### src/rtl/scan_display_ctrl_if.sv
// Host-side controls and board-pin outputs of the multiplexed seven-segment controller.
interface scan_display_ctrl_if #(
    parameter int NUM_DIGITS = 4
);
    logic                    en;
    logic                    load;
    logic [4*NUM_DIGITS-1:0] value;
    logic                    lz_suppress;
    logic [6:0]              seg;
    logic [NUM_DIGITS-1:0]   dig_en;
    logic                    frame_done;
    logic                    load_ack;

    modport master (
        output en, load, value, lz_suppress,
        input  seg, dig_en, frame_done, load_ack
    );
    modport slave (
        input  en, load, value, lz_suppress,
        output seg, dig_en, frame_done, load_ack
    );
endinterface

### src/rtl/scan_display_ctrl.sv
// Time-multiplexed seven-segment scanner with frame-boundary commit of new display words.
// State | meaning:  SHOW | digit idx lit for REFRESH_DIV cycles;  GAP | all digits blank between digits
module scan_display_ctrl #(
    parameter int NUM_DIGITS  = 4,
    parameter int REFRESH_DIV = 50000,
    parameter int GAP_CYCLES  = 8
) (
    input  logic               clk,
    input  logic               rst,
    scan_display_ctrl_if.slave bus
);
    localparam int W    = 4 * NUM_DIGITS;
    localparam int MAXC = (REFRESH_DIV > GAP_CYCLES) ? REFRESH_DIV : GAP_CYCLES;
    localparam int CW   = (MAXC > 1) ? $clog2(MAXC) : 1;
    localparam int IW   = (NUM_DIGITS > 1) ? $clog2(NUM_DIGITS) : 1;

    localparam logic [CW-1:0] SHOW_LAST = CW'(REFRESH_DIV - 1);
    localparam logic [CW-1:0] GAP_LAST  = CW'((GAP_CYCLES > 0) ? GAP_CYCLES - 1 : 0);
    localparam logic [IW-1:0] IDX_LAST  = IW'(NUM_DIGITS - 1);

    typedef enum logic [0:0] {
        ST_SHOW = 1'b0,
        ST_GAP  = 1'b1
    } state_t;

    state_t            state_q, state_d;
    logic [IW-1:0]     idx_q, idx_d;
    logic [CW-1:0]     cnt_q, cnt_d;
    logic              parked_q, parked_d;
    logic [W-1:0]      disp_q, disp_d;
    logic [W-1:0]      pend_q, pend_d;
    logic              pend_v_q, pend_v_d;
    logic [6:0]        seg_q, seg_d;
    logic [NUM_DIGITS-1:0] dig_en_q, dig_en_d;
    logic              fd_q, fd_d;
    logic              ack_q, ack_d;
    logic [IW-1:0]     idx_next;

    function automatic logic [6:0] seg_decode(input logic [3:0] n);
        case (n)
            4'd0:    return 7'h7E;
            4'd1:    return 7'h30;
            4'd2:    return 7'h6D;
            4'd3:    return 7'h79;
            4'd4:    return 7'h33;
            4'd5:    return 7'h5B;
            4'd6:    return 7'h5F;
            4'd7:    return 7'h70;
            4'd8:    return 7'h7F;
            4'd9:    return 7'h7B;
            default: return 7'h36;
        endcase
    endfunction

    function automatic logic is_leading_zero(input logic [W-1:0] d, input logic [IW-1:0] i);
        logic z;
        z = (i != '0);
        for (int k = 0; k < NUM_DIGITS; k++) begin
            if (k >= int'(i) && d[4*k +: 4] != 4'd0) begin
                z = 1'b0;
            end
        end
        return z;
    endfunction

    assign idx_next = (idx_q == IDX_LAST) ? '0 : idx_q + 1'b1;

    always_comb begin
        state_d  = state_q;
        idx_d    = idx_q;
        cnt_d    = cnt_q;
        parked_d = parked_q;
        disp_d   = disp_q;
        pend_d   = pend_q;
        pend_v_d = pend_v_q;
        ack_d    = 1'b0;
        fd_d     = 1'b0;
        seg_d    = '0;
        dig_en_d = '0;

        if (!bus.en) begin
            // Parked: nothing is visible, so commits need not wait for a frame edge.
            state_d  = ST_SHOW;
            idx_d    = '0;
            cnt_d    = '0;
            parked_d = 1'b1;
            if (bus.load) begin
                disp_d   = bus.value;
                pend_v_d = 1'b0;
                ack_d    = 1'b1;
            end else if (pend_v_q) begin
                disp_d   = pend_q;
                pend_v_d = 1'b0;
                ack_d    = 1'b1;
            end
        end else begin
            if (fd_q) begin
                if (bus.load) begin
                    disp_d = bus.value;
                end else if (pend_v_q) begin
                    disp_d = pend_q;
                end
                pend_v_d = 1'b0;
            end else if (bus.load) begin
                pend_d   = bus.value;
                pend_v_d = 1'b1;
            end

            // Leaving park holds SHOW(0) at cnt 0 so digit 0 gets its full dwell.
            if (parked_q) begin
                parked_d = 1'b0;
            end else begin
                case (state_q)
                    ST_SHOW: begin
                        if (cnt_q == SHOW_LAST) begin
                            cnt_d = '0;
                            if (GAP_CYCLES == 0) begin
                                idx_d = idx_next;
                            end else begin
                                state_d = ST_GAP;
                            end
                        end else begin
                            cnt_d = cnt_q + 1'b1;
                        end
                    end
                    ST_GAP: begin
                        if (cnt_q == GAP_LAST) begin
                            cnt_d   = '0;
                            state_d = ST_SHOW;
                            idx_d   = idx_next;
                        end else begin
                            cnt_d = cnt_q + 1'b1;
                        end
                    end
                    default: state_d = ST_SHOW;
                endcase
            end

            if (state_d == ST_SHOW) begin
                if (!(bus.lz_suppress && is_leading_zero(disp_d, idx_d))) begin
                    seg_d    = seg_decode(disp_d[4*idx_d +: 4]);
                    dig_en_d = NUM_DIGITS'(1) << idx_d;
                end
                fd_d = (idx_d == IDX_LAST) && (cnt_d == SHOW_LAST);
            end
        end
    end

    always_ff @(posedge clk) begin
        if (rst) begin
            state_q  <= ST_SHOW;
            idx_q    <= '0;
            cnt_q    <= '0;
            parked_q <= 1'b1;
            disp_q   <= '0;
            pend_q   <= '0;
            pend_v_q <= 1'b0;
            seg_q    <= '0;
            dig_en_q <= '0;
            fd_q     <= 1'b0;
            ack_q    <= 1'b0;
        end else begin
            state_q  <= state_d;
            idx_q    <= idx_d;
            cnt_q    <= cnt_d;
            parked_q <= parked_d;
            disp_q   <= disp_d;
            pend_q   <= pend_d;
            pend_v_q <= pend_v_d;
            seg_q    <= seg_d;
            dig_en_q <= dig_en_d;
            fd_q     <= fd_d;
            ack_q    <= ack_d;
        end
    end

    // A frame-edge commit is acknowledged in the commit cycle itself, alongside frame_done.
    assign bus.load_ack   = !rst && (ack_q || (bus.en && fd_q && (pend_v_q || bus.load)));
    assign bus.seg        = seg_q;
    assign bus.dig_en     = dig_en_q;
    assign bus.frame_done = fd_q;
endmodule

### src/flat_wrapper.sv
// flat-port wrapper written by rule: the top's interface ports become plain ports
module scan_display_ctrl_flat 
#(
    parameter int NUM_DIGITS  = 4,
    parameter int REFRESH_DIV = 50000,
    parameter int GAP_CYCLES  = 8
)
  (clk, rst, bus_en, bus_load, bus_value, bus_lz_suppress, bus_seg, bus_dig_en, bus_frame_done, bus_load_ack);
  scan_display_ctrl_if #(.NUM_DIGITS(NUM_DIGITS)) bus_i ();
  input  logic clk;
  input  logic rst;
  input wire logic [$bits(bus_i.en)-1:0] bus_en;
  input wire logic [$bits(bus_i.load)-1:0] bus_load;
  input wire logic [$bits(bus_i.value)-1:0] bus_value;
  input wire logic [$bits(bus_i.lz_suppress)-1:0] bus_lz_suppress;
  output wire logic [$bits(bus_i.seg)-1:0] bus_seg;
  output wire logic [$bits(bus_i.dig_en)-1:0] bus_dig_en;
  output wire logic [$bits(bus_i.frame_done)-1:0] bus_frame_done;
  output wire logic [$bits(bus_i.load_ack)-1:0] bus_load_ack;
  assign bus_i.en = bus_en;
  assign bus_i.load = bus_load;
  assign bus_i.value = bus_value;
  assign bus_i.lz_suppress = bus_lz_suppress;
  assign bus_seg = bus_i.seg;
  assign bus_dig_en = bus_i.dig_en;
  assign bus_frame_done = bus_i.frame_done;
  assign bus_load_ack = bus_i.load_ack;
  scan_display_ctrl #(.NUM_DIGITS(NUM_DIGITS), .REFRESH_DIV(REFRESH_DIV), .GAP_CYCLES(GAP_CYCLES)) u_core (.clk(clk), .rst(rst), .bus(bus_i));
endmodule
### config.mk
export PLATFORM = asap7
export DESIGN_NAME = scan_display_ctrl_flat
export DESIGN_NICKNAME = d
export VERILOG_FILES = /design/src/rtl/scan_display_ctrl_if.sv /design/src/rtl/scan_display_ctrl.sv /design/src/flat_wrapper.sv
export SDC_FILE = /design/constraint.sdc
export NUM_CORES = 1
export LEC_CHECK = 0
export CORE_ASPECT_RATIO = 0.8
export CORE_MARGIN = 1
export CORE_UTILIZATION = 57
export CORNER = BC
export CTS_CLUSTER_SIZE = 8
export DETAILED_ROUTE_END_ITERATION = 6
export DONT_BUFFER_PORTS = 1
export GPL_TIMING_DRIVEN = 0
export PLACE_DENSITY_LB_ADDON = 0.3
export SETUP_SLACK_MARGIN = 40.0
export SKIP_LAST_GASP = 1
export SLEW_MARGIN = 25
export SYNTH_ARGS = -nofsm -noshare
export SYNTH_HDL_FRONTEND = slang
export SYNTH_SLANG_ARGS = --single-unit
### constraint.sdc
# times in ps, capacitances in fF
create_clock -name clk -period 311 [get_ports clk]
set_input_delay 93.3 -clock clk [delete_from_list [all_inputs] [get_ports clk]]
set_output_delay 93.3 -clock clk [all_outputs]
set_load 2 [all_outputs]
==> results by group, run 1 <==
Outcome
  – Outcome: completed

Floorplanning
  – Die width: about 13 µm
  – Placement Rows: 32
  – Starting density of the core: 58.8%
  – DIE HEIGHT: 10.9 µm
  – Std-Cell Core Area: 95.6 µm²
  – Die ar.: ~140 µm²
  – Number of I/O pins: 34

Synth
  – Share of flip-flops with an asynchronous set or reset: 0%
  – Synth area leader: DFFHQNx1
  – Synth Area per Inst: about 0.12 µm²
  – Register area share after synthesis: 34.2%
  – YS warnings: 1
  – Synth top area share: between 30 and 40%
  – Syn_nets: ~480
  – Largest cells by area after synthesis: DFFHQNx1, OA211x2, NAND2x1
  – Synth Flop Type: DFFHQNx1
  – Netlist cell types: 37
  – Synthesized area: 56.2 µm²
  – Flops & latches, synth: 66
  – Syn Inst Count: 454

Critical path
  – Crit Path Max Fanout: 6
  – CP Data Required Time: around 360 ps
  – Arr. time, crit path: 326 ps
  – R2R depth: 12
  – Setup crit end kind: flip-flop
  – Crit path launch type: flip-flop
  – CP Class: flip-flop to flip-flop

Cells and area
  – Design area: 63.8 µm²
  – Nets: 517
  – Area delta synth->final: 13.6%
  – Antenna diode count: 0
  – Most common cell after layout, fill and taps aside: DFFHQNx1
  – Most frequent cells in the layout: DFFHQNx1, NAND2x1, INVx1
  – Share of cells above drive strength 1: about two fifths

STA
  – Period Utilization, post-route: 90.3%
  – Setup Viol. Count Final: 0
  – RSZ-0062 raised after global routing: true
  – Hold Worst Slack: approximately 46 ps
  – Clock Skew: ~3.7 ps
  – Tmin final: roughly 280 ps
  – Least-Margin Pin Slew: 59.1 ps
  – Max frequency: 3560 MHz
  – Number of hold violations in the final report: 0
  – Slew Limit Fails: 0
  – Slew headroom: 81.5%

Routing
  – Drt first-iter violations: 99
  – WL/cell: 2.09 µm
  – Pre-antenna DRT Iters: 4
  – Vias per std cell: 7.77
  – DR vias: 4,391
  – DRT antenna net count: 0
  – Post-route DRC: 0
  – DRT Wirelength: between 1000 and 1500 µm

Clock network
  – Hold buffers post-CTS: 0
  – Max clock buf depth: 2
  – Worst-Skew Late Latency: 48 ps
  – Clock sink total: 66
  – Clock transition at path regs: 18 ps
  – TritonCTS Buffers: 9
  – Clock root buffer: BUFx4
  – CTS tree: built
  – Htree depth: 3

Pwr
  – Comb power frac: 17.0%
  – P_leak: ~45 nW
  – Switching Share: 26.1%
  – Pint: around 0.00054 W
  – Power Density: between 10,000 and 15,000 nW/µm²
  – Register share of total power: 47.0%
  – Clock power share: between 30 and 40%
  – P_sw: approximately 0.00019 W
  – Max IR drop VDD: between 6000 and 7000 µV
  – Total power: about 0.00073 W

Flow run
  – Max-cap violation count: 0

Placement
  – Area after DPL: 58.7 µm²
  – Port bufs: 0
  – Final HPWL DP: 816 µm
  – Routability congestion estimate: around 0.54

Global routing
  – M3 Track Usage GR: 19.3%
  – Grt M4 use: 3.54%
  – Number of global-route vias before repair: around 4,000
  – Largest net degree at the start of global routing: 12
  – GR Overflow Total: 0
  – GRT Max-Usage Layer: M2
  – GR Util M2: 24.5%
  – GRT Total Usage: 10.2%
  – First-pass GRT wire length: around 1900 µm

Hold path
  – Hold path cells: 1
  – Worst Hold Class: flip-flop to flip-flop
[cells in the mapped netlist, types with 6 or more instances]
| master | n |
|---|---|
| AND2x2 | 16 |
| AND3x1 | 43 |
| AND4x1 | 6 |
| AO21x1 | 33 |
| AOI211x1 | 8 |
| BUFx2 | 22 |
| BUFx3 | 7 |
| DFFHQNx1 | 66 |
| INVx1 | 52 |
| NAND2x1 | 52 |
| NOR2x1 | 6 |
| OA211x2 | 45 |
| OA21x2 | 10 |
| OA222x2 | 7 |
| OAI22x1 | 8 |
| OR2x2 | 7 |
| OR3x1 | 7 |
| OR4x1 | 10 |
| XNOR2x2 | 8 |
[final cells by class]
| class | instances | area (µm²) |
|---|---|---|
| inverters | 54 | 2.54 |
| multi-input cells | 303 | 32.3 |
| fillers | 493 | 31.8 |
| repair buffers | 31 | 2.89 |
| plain buffers | 31 | 3.11 |
| clock inverters | 3 | 0.219 |
| flip-flops and latches | 66 | 19.3 |
| clock buffers | 13 | 1.69 |
| well taps | 64 | 1.87 |
[path summary, 6_finish.rpt]
check / from / to / slack, ps
worst min-delay path: u_core.parked_q$_SDFF_PP1_ / u_core.cnt_q[0]$_SDFF_PP0_ / 46
worst max-delay path: u_core.cnt_q[3]$_SDFF_PP0_ / u_core.bus.seg[3]$_SDFF_PP0_ / 30
worst min register to register: u_core.parked_q$_SDFF_PP1_ / u_core.cnt_q[0]$_SDFF_PP0_ / 46
worst max register to register: u_core.cnt_q[3]$_SDFF_PP0_ / u_core.bus.seg[3]$_SDFF_PP0_ / 30
[per-stage QoR]
| stage | std cells | TNS [ps] | setup WS, ps | util, % |
|---|---|---|---|---|
| floorplan | 454 | 0 | 15.6 | - |
| global placement | 518 | -1.62 | -0.818 | 61.4 |
| detailed placement | 518 | -1.77 | -0.905 | 61.4 |
| CTS | 562 | 0 | 33.3 | 66.3 |
| global route | 565 | 0 | 26.7 | 66.8 |
| finish | 565 | 0 | 30.1 | 66.8 |
[worst max-delay path: stages (launching register included)]
cell and delay (ps):
DFFHQNx2 43, BUFx3 15, NAND2x1 6, OR5x1 33
OR3x2 32, BUFx6f 16, AND3x1 12, OR4x1 25
AO21x1 18, BUFx3 16, OR2x2 18, AO21x1 14
OA211x2 26
[flip-flops by register name, summed over array words and instances, names as in the netlist]
signal,count
u_core.pend_q,16
u_core.bus.seg,7
u_core.state_q,1
u_core.pend_v_q,1
u_core.cnt_q,16
u_core.ack_q,1
u_core.bus.dig_en,4
u_core.bus.frame_done,1
u_core.disp_q,16
u_core.parked_q,1
u_core.idx_q,2
[power by group through the flow]
stage / combinational (W) / sequential, W / clock [W]
6_report: 0.000124 / 0.000344 / 0.000264
5_1_grt: 0.000129 / 0.000345 / 0.000276
4_1_cts: 0.000122 / 0.000344 / 0.000265
3_5_place_dp: 0.000115 / 0.000355 / 0
3_3_place_gp: 0.000114 / 0.000355 / 0
2_1_floorplan: 0.000104 / 0.000354 / 0
[repair_timing]
item,CTS,global route
pin swaps,15,12
hold endpoints to repair,0,0
endpoints found under the setup margin,15,14
resized for setup,11,4
cloned,1,0
setup buffers,27,3
[metal layers]
layer  share of wire [%]  routed length (µm)
M2                    38                 447
M3                    47                 560
M7                     0                   0
M4                    12                 136
M6                     0                   0
M5                   3.0                  36
[cell families (layout without fill, tap and decap cells)]
| kind of cell | after synthesis | count (layout) | share of synthesized area (%) |
|---|---|---|---|
| xor+xnor | 11 | 11 | 3.14 |
| simple gates | 167 | 167 | 27.7 |
| fa+ha+maj | 1 | 1 | 0.233 |
| compound gates | 124 | 124 | 25.9 |
| flops | 66 | 66 | 34.2 |
| buf+inv | 85 | 132 | 8.72 |
No activity file was read; power rests on OpenSTA's default activity.
==> inputs of run 2 (changes only) <==
--- a/config.mk
+++ b/config.mk
@@ -5,6 +5,7 @@
 export SDC_FILE = /design/constraint.sdc
 export NUM_CORES = 1
 export LEC_CHECK = 0
+export ABC_AREA = 1
 export CORE_ASPECT_RATIO = 0.8
 export CORE_MARGIN = 1
 export CORE_UTILIZATION = 57
@@ -14,6 +15,7 @@
 export DONT_BUFFER_PORTS = 1
 export GPL_TIMING_DRIVEN = 0
 export PLACE_DENSITY_LB_ADDON = 0.3
+export RECOVER_POWER = 50
 export SETUP_SLACK_MARGIN = 40.0
 export SKIP_LAST_GASP = 1
 export SLEW_MARGIN = 25
==> run 2 against run 1 <==
Total power fell by 3.2%. Die area rose by 5.7%. Highest routed layer unchanged. Largest cell class unchanged. Sequential share of layout area fell by 2.1 points. Clock power rose by 3%. Routed wire length rose by 3.3%.
==> results by group, run 2 <==
Placement
  – Pre-CTS setup slack: -0.284 ps (was -0.905 ps)
  – Cells after DPL: 569 (was 518)
  – Routability congestion estimate: 0.573 (was 0.543)
  – Area after DPL: 62.4 µm² (was 58.7 µm²)
  – Final HPWL DP: 857 µm (was 816 µm)
  – Port bufs: 0 (unchanged)

Clock network
  – Hold buffers post-CTS: 0 (unchanged)
  – Worst-Skew Late Latency: 47 ps (was 48 ps)
  – Clock root buffer: BUFx4 (unchanged)
  – Clock transition at path regs: 17 ps (was 18 ps)
  – Htree depth: 3 (unchanged)
  – CTS tree: built (unchanged)
  – Clock sink total: 66 (unchanged)
  – Max clock buf depth: 2 (unchanged)
  – TritonCTS Buffers: 9 (unchanged)

Critical path
  – R2R setup slack: 45 ps (was 30 ps)
  – Setup crit end kind: output pin (was flip-flop)
  – Crit Path Max Fanout: 8 (was 6)
  – Reg2Reg Launch Point: u_core.cnt_q[0]$_SDFF_PP0_ (was u_core.cnt_q[3]$_SDFF_PP0_)
  – Arr. time, crit path: 197 ps (was 326 ps)
  – CP Data Required Time: 218 ps (was 356 ps)
  – Crit path launch type: primary input (was flip-flop)
  – R2R depth: 13 (was 12)
  – Reg2reg end: u_core.bus.seg[5]$_SDFF_PP0_ (was u_core.bus.seg[3]$_SDFF_PP0_)
  – CP Class: primary input to output pin (was flip-flop to flip-flop)

Synth
  – Syn_nets: 524 (was 475)
  – Netlist cell types: 33 (was 37)
  – Synth Flop Type: DFFHQNx1 (unchanged)
  – Synth top area share: 32.0% (was 34.2%)
  – Synthesized area: 60.1 µm² (was 56.2 µm²)
  – Flops & latches, synth: 66 (unchanged)
  – Synth area leader: DFFHQNx1 (unchanged)
  – Commonest cells post-synth: INVx1, DFFHQNx1, NOR2x1, NAND2x1, AOI21x1 (was DFFHQNx1, INVx1, NAND2x1, OA211x2, AND3x1)
  – Area fraction in compound gates after synthesis: 22.8% (was 25.9%)
  – Share of flip-flops with an asynchronous set or reset: 0% (unchanged)
  – Register area share after synthesis: 32.0% (was 34.2%)
  – Adder-cell share of the synthesized area: 0% (was 0.233%)
  – Xor and xnor area share after synthesis: 1.87% (was 3.14%)
  – YS warnings: 1 (unchanged)
  – Largest family of logic cells by synthesized area: simple AND/OR/NAND/NOR gates (unchanged)
  – Cell with the most instances after synthesis: INVx1 (was DFFHQNx1)
  – Largest cells by area after synthesis: DFFHQNx1, NOR2x1, INVx1 (was DFFHQNx1, OA211x2, NAND2x1)
  – Simple-gate share of the synthesized area: 33.5% (was 27.7%)
  – Syn Inst Count: 503 (was 454)
  – Synth Area per Inst: 0.119 µm² (was 0.124 µm²)

Cells and area
  – Biggest regs: u_core.cnt_q: 16 flops, u_core.disp_q: 16 flops, u_core.pend_q: 16 flops (unchanged)
  – Design area: 69.0 µm² (was 63.8 µm²)
  – FF+latch area: 19.4 µm² (was 19.3 µm²)
  – Area of the multi-input gates: 34.9 µm² (was 32.3 µm²)
  – # fillers: 495 (was 493)
  – Nets: 582 (was 517)
  – Share of cells above drive strength 1: 31.2% (was 39.7%)
  – Most frequent cells in the layout: INVx1, NOR2x1, DFFHQNx1 (was DFFHQNx1, NAND2x1, INVx1)
  – Area delta synth->final: 14.9% (was 13.6%)
  – Post-layout instance count excluding filler cells: 630 (was 565)
  – Antenna diode count: 0 (unchanged)
  – Most common cell after layout, fill and taps aside: INVx1 (was DFFHQNx1)

Routing
  – Pre-antenna DRT Iters: 3 (was 4)
  – M3 WL: 567 µm (was 560 µm)
  – M4 wire len: 131 µm (was 136 µm)
  – DRT antenna net count: 0 (unchanged)
  – Vias per std cell: 7.04 (was 7.77)
  – DR vias: 4,434 (was 4,391)
  – Post-route DRC: 0 (unchanged)
  – Wire length on M2: 489 µm (was 447 µm)
  – WL/cell: 1.94 µm (was 2.09 µm)
  – Drt first-iter violations: 58 (was 99)
  – DRT Wirelength: 1220 µm (was 1180 µm)

Floorplanning
  – DIE HEIGHT: 11.2 µm (was 10.9 µm)
  – Die ar.: 151 µm² (was 143 µm²)
  – Std-Cell Core Area: 102 µm² (was 95.6 µm²)
  – Starting density of the core: 58.9% (was 58.8%)
  – Placement Rows: 33 (was 32)
  – Number of I/O pins: 34 (unchanged)
  – Die width: 13.5 µm (was 13.1 µm)

Global routing
  – Largest net degree at the start of global routing: 11 (was 12)
  – GRT Total Usage: 9.64% (was 10.2%)
  – First-pass GRT wire length: 1830 µm (was 1890 µm)
  – GR Overflow Total: 0 (unchanged)
  – Number of global-route vias before repair: 3,899 (was 3,986)

STA
  – Hold Worst Slack: 52.0 ps (was 46.3 ps)
  – Slew headroom: 81.1% (was 81.5%)
  – Period Utilization, post-route: 93.3% (was 90.3%)
  – Least-Margin Pin Slew: 60.5 ps (was 59.1 ps)
  – Final worst slack: 20.8 ps (was 30.1 ps)
  – Max frequency: 3450 MHz (was 3560 MHz)
  – RSZ-0062 raised after global routing: true (unchanged)
  – Number of hold violations in the final report: 0 (unchanged)
  – Tmin final: 290 ps (was 281 ps)
  – Clock Skew: 3.58 ps (was 3.68 ps)
  – Slew Limit Fails: 0 (unchanged)
  – Setup Viol. Count Final: 0 (unchanged)

Pwr
  – Power Density: 10,300 nW/µm² (was 11,500 nW/µm²)
  – Max IR drop VDD: 3270 µV (was 6500 µV)
  – P_leak: 47.8 nW (was 44.6 nW)
  – Total power: 0.000708 W (was 0.000732 W)

Hold path
  – Hold Path Origin: u_core.pend_q[15]$_SDFFE_PP0P_ (was u_core.parked_q$_SDFF_PP1_)
  – WHS Endpoint: u_core.pend_q[15]$_SDFFE_PP0P_ (was u_core.cnt_q[0]$_SDFF_PP0_)
  – Worst Hold Class: flip-flop to flip-flop (unchanged)
  – Hold path cells: 2 (was 1)

Flow run
  – Max-cap violation count: 0 (unchanged)

Outcome
  – Outcome: completed (unchanged)
==> run 2: cell types whose count changed in the layout (fill, tap and decap cells not counted), moves of 14 or more <==
cell     delta
OAI21x1    +20
OA211x2    -29
INVx1      +35
NOR2x1     +59
AOI21x1    +22
AND3x1     -24
AO22x1     +14
==> run 2: how the worst max path moves through the flow <==
stage	endpoint	start	slack, ps
final	bus_load_ack	bus_load	21
after global routing	u_core.bus.seg[5]$_SDFF_PP0_	bus_load	18
after CTS	u_core.bus.seg[5]$_SDFF_PP0_	u_core.parked_q$_SDFF_PP1_	41
after detailed placement	u_core.bus.seg[5]$_SDFF_PP0_	bus_load	-0.3
after global placement	u_core.bus.seg[5]$_SDFF_PP0_	bus_load	2
after floorplan	u_core.bus.seg[5]$_SDFF_PP0_	bus_load	16
==> run 2: kinds of logic after synthesis <==
group | after synthesis
buffers and inverters | 109
XOR/XNOR | 7
AO/OA/AOI/OAI | 121
flip-flops | 66
AND/OR/NAND/NOR | 200
==> run 2: area by class of cell <==
type | count | area share, %
plain buffers | 21 | 3.53
clock buffers | 14 | 2.81
inverters | 88 | 5.98
multi-input cells | 328 | 50.6
flip-flops and latches | 66 | 28.1
well taps | 66 | 2.79
repair buffers | 47 | 6.21
==> run 2: repair_timing <==
action,4_1_cts,5_1_grt
endpoints found under the setup margin,13,8
gates cloned,1,1
gates resized for setup,22,6
pin swaps,6,13
setup buffers,20,25
==> run 2: worst max-delay path, cell delays in order <==
cell and delay (ps):
BUFx2 25, INVx8 11, NAND2x1 16, BUFx6f 15
AND3x1 17, OA21x2 18
==> run 2: through the flow <==
| stage | setup TNS, ps | util (%) |
|---|---|---|
| after floorplan | 0 | - |
| after global placement | 0 | 61.2 |
| after detailed placement | -0.284 | 61.2 |
| after CTS | 0 | 65.6 |
| after global routing | 0 | 67.7 |
| final | 0 | 67.7 |
==> run 2: power breakdown <==
group          switching [W]  leakage [nW]  internal (W)
sequential        0.00000607          11.2      0.000334
combinational      0.0000561          34.9     0.0000407
clock               0.000115          1.63      0.000156
==> run 2: per-layer routing <==
metal / up-vias / share of wire (%) / global-route usage (%)
M1: 1751 / - / -
M2: 2393 / 40 / 23.7
M3: 264 / 46 / 17.9
M4: 26 / 11 / 3.03
M5: 0 / 2.5 / 2.45
M6: 0 / 0 / 0
M7: - / 0 / 0
==> inputs of run 3 (changes only) <==
--- a/config.mk
+++ b/config.mk
@@ -6,7 +6,6 @@
 export NUM_CORES = 1
 export LEC_CHECK = 0
 export ABC_AREA = 1
-export CORE_ASPECT_RATIO = 0.8
 export CORE_MARGIN = 1
 export CORE_UTILIZATION = 57
 export CORNER = BC
@@ -16,7 +15,7 @@
 export GPL_TIMING_DRIVEN = 0
 export PLACE_DENSITY_LB_ADDON = 0.3
 export RECOVER_POWER = 50
-export SETUP_SLACK_MARGIN = 40.0
+export SETUP_SLACK_MARGIN = 50.0
 export SKIP_LAST_GASP = 1
 export SLEW_MARGIN = 25
 export SYNTH_ARGS = -nofsm -noshare
==> run 3 against run 2 <==
Hold slack got worse by 0.47 ps. Register-to-register slack hardly changed. Clock-buffer cell count rose by 1. First-iteration DRC count decreased by 10%. Global-route usage is 0.26 points higher. Combinational power grew 1%. Sequential power barely moved. Critical path depth unchanged. Critical endpoint unchanged.
==> results by group, run 3 (synthesis results as in run 2) <==
Critical path
  – Setup crit end kind: output pin (unchanged)
  – CP Data Required Time: 218 ps (about the same)
  – Crit Path Max Fanout: 5 (was 8)
  – Crit path launch type: flip-flop (was primary input)
  – Arr. time, crit path: 185 ps (was 197 ps)
  – Reg2Reg Launch Point: u_core.cnt_q[1]$_SDFF_PP0_ (was u_core.cnt_q[0]$_SDFF_PP0_)
  – R2R setup slack: 46 ps (was 45 ps)
  – CP Class: flip-flop to output pin (was primary input to output pin)
  – Critical Path Start: u_core.bus.frame_done$_SDFF_PP0_ (was bus_load)

STA
  – Final worst slack: 32.7 ps (was 20.8 ps)
  – Number of hold violations in the final report: 0 (unchanged)
  – Period Utilization, post-route: 89.5% (was 93.3%)
  – RSZ-0062 raised after global routing: true (unchanged)
  – Hold Worst Slack: 51.5 ps (was 52.0 ps)
  – Least-Margin Pin Slew: 54.3 ps (was 60.5 ps)
  – Clock Skew: 3.88 ps (was 3.58 ps)
  – Slew Limit Fails: 0 (unchanged)
  – Max frequency: 3590 MHz (was 3450 MHz)
  – Setup Viol. Count Final: 0 (unchanged)
  – Slew headroom: 83.0% (was 81.1%)
  – Tmin final: 278 ps (was 290 ps)

Routing
  – Pre-antenna DRT Iters: 4 (was 3)
  – Vias per std cell: 6.82 (was 7.04)
  – Drt first-iter violations: 52 (was 58)
  – Post-route DRC: 0 (unchanged)
  – DR vias: 4,350 (was 4,434)
  – DRT Wirelength: 1220 µm (about the same)
  – WL/cell: 1.90 µm (was 1.94 µm)
  – DRT antenna net count: 0 (unchanged)

Cells and area
  – Antenna diode count: 0 (unchanged)
  – Nets: 581 (was 582)
  – Most common cell after layout, fill and taps aside: INVx1 (unchanged)
  – Share of cells above drive strength 1: 31.2% (unchanged)
  – Biggest regs: u_core.cnt_q: 16 flops, u_core.disp_q: 16 flops, u_core.pend_q: 16 flops (unchanged)
  – Most frequent cells in the layout: INVx1, NOR2x1, DFFHQNx1 (unchanged)
  – Design area: 68.8 µm² (was 69.0 µm²)
  – Area delta synth->final: 14.5% (was 14.9%)
  – Util after Layout: 67.4% (was 67.7%)

Clock network
  – Hold buffers post-CTS: 0 (unchanged)
  – Clock root buffer: BUFx2 (was BUFx4)
  – Worst-Skew Late Latency: 46 ps (was 47 ps)
  – Clock transition at path regs: 24 ps (was 17 ps)
  – Htree depth: 3 (unchanged)
  – Clock sink total: 66 (unchanged)
  – CTS tree: built (unchanged)
  – Max clock buf depth: 2 (unchanged)
  – TritonCTS Buffers: 9 (unchanged)

Placement
  – Area after DPL: 62.7 µm² (was 62.4 µm²)
  – Pre-CTS setup slack: -0.993 ps (was -0.284 ps)
  – Final HPWL DP: 844 µm (was 857 µm)
  – Routability congestion estimate: 0.556 (was 0.573)
  – Port bufs: 0 (unchanged)

Pwr
  – P_leak: 46.5 nW (was 47.8 nW)
  – P_sw: 0.000178 W (about the same)
  – Clock power share: 35.7% (was 38.3%)
  – Comb power frac: 14.5% (was 13.7%)
  – Power Density: 9870 nW/µm² (was 10,300 nW/µm²)
  – Register share of total power: 49.8% (was 48.0%)
  – Pint: 0.000500 W (was 0.000531 W)
  – Max IR drop VDD: 4160 µV (was 3270 µV)
  – Switching Share: 26.3% (was 25.1%)
  – Total power: 0.000678 W (was 0.000708 W)

Hold path
  – Worst Hold Class: flip-flop to flip-flop (unchanged)
  – Hold Path Origin: u_core.bus.frame_done$_SDFF_PP0_ (was u_core.pend_q[15]$_SDFFE_PP0P_)

Floorplanning
  – Die ar.: 150 µm² (was 151 µm²)
  – Die width: 12.3 µm (was 13.5 µm)
  – Placement Rows: 37 (was 33)
  – Std-Cell Core Area: 102 µm² (about the same)
  – Starting density of the core: 58.9% (about the same)
  – DIE HEIGHT: 12.3 µm (was 11.2 µm)
  – Number of I/O pins: 34 (unchanged)

Global routing
  – Number of global-route vias before repair: 4,074 (was 3,899)
  – GRT Total Usage: 9.90% (was 9.64%)
  – Largest net degree at the start of global routing: 11 (unchanged)
  – GR Overflow Total: 0 (unchanged)
  – GR Util M2: 22.9% (was 23.7%)
  – Grt M4 use: 2.31% (was 3.03%)
  – GRT Max-Usage Layer: M2 (unchanged)
  – First-pass GRT wire length: 1920 µm (was 1830 µm)
  – M3 Track Usage GR: 20.1% (was 17.9%)

Outcome
  – Outcome: completed (unchanged)

Flow run
  – Max-cap violation count: 0 (unchanged)
[run 3: cell count changes in the layout (fill, tap and decap cells not counted), moves of 2 or more]
cell / previous run / this run
BUFx2: 16 / 32
BUFx3: 39 / 33
BUFx4: 10 / 4
BUFx4f: 5 / 2
BUFx6f: 7 / 5
INVx2: 3 / 5
[run 3: path summary, 6_finish.rpt]
check,to,cells after the start
hold reg to reg,u_core.pend_v_q$_SDFFE_PP0P_,2
setup reg to reg,u_core.bus.seg[5]$_SDFF_PP0_,14
setup / recovery,bus_load_ack,6
hold / removal,u_core.pend_v_q$_SDFFE_PP0P_,2
[run 3: area by class of cell]
type	instances	area, µm²
plain buffers	21	2.26
inverters	88	4.13
repair buffers	45	4.08
well taps	74	2.16
multi-input cells	329	35.0
flip-flops and latches	66	19.4
fillers	534	33.2
clock buffers	15	1.71
[run 3: per-layer routing]
metal	vias up	wire (µm)
M7	-	0
M6	0	0
M5	0	37
M4	34	101
M3	217	613
M2	2347	464
M1	1752	-
[run 3: worst max-delay path: stages, from the launching register on]
cell      delay (ps)
DFFHQNx1          41
INVx1             10
BUFx2             16
BUFx4             21
BUFx12f           14
AND3x1            17
OA21x2            18
[run 3: power groups by stage]
stage                     clock, W  combinational, W  sequential (W)
after floorplan                  0         0.0000839        0.000351
after global placement           0         0.0000917        0.000351
after detailed placement         0         0.0000926        0.000351
after CTS                 0.000243         0.0000962        0.000339
after global routing      0.000254          0.000102        0.000339
final                     0.000242         0.0000982        0.000338
[run 3: repair_timing]
| item | in CTS | in global routing |
|---|---|---|
| gates cloned | 1 | 2 |
| endpoints found under the setup margin | 13 | 12 |
| endpoints found under the hold margin | 0 | 0 |
| gates resized for setup | 23 | 4 |
| setup buffers | 29 | 14 |
| pin swaps | 14 | 15 |
[run 3: per-stage QoR]
step	TNS (ps)	instances
after floorplan	0	503
after global placement	0	577
after detailed placement	-0.993	577
after CTS	0	622
after global routing	0	638
final	0	638
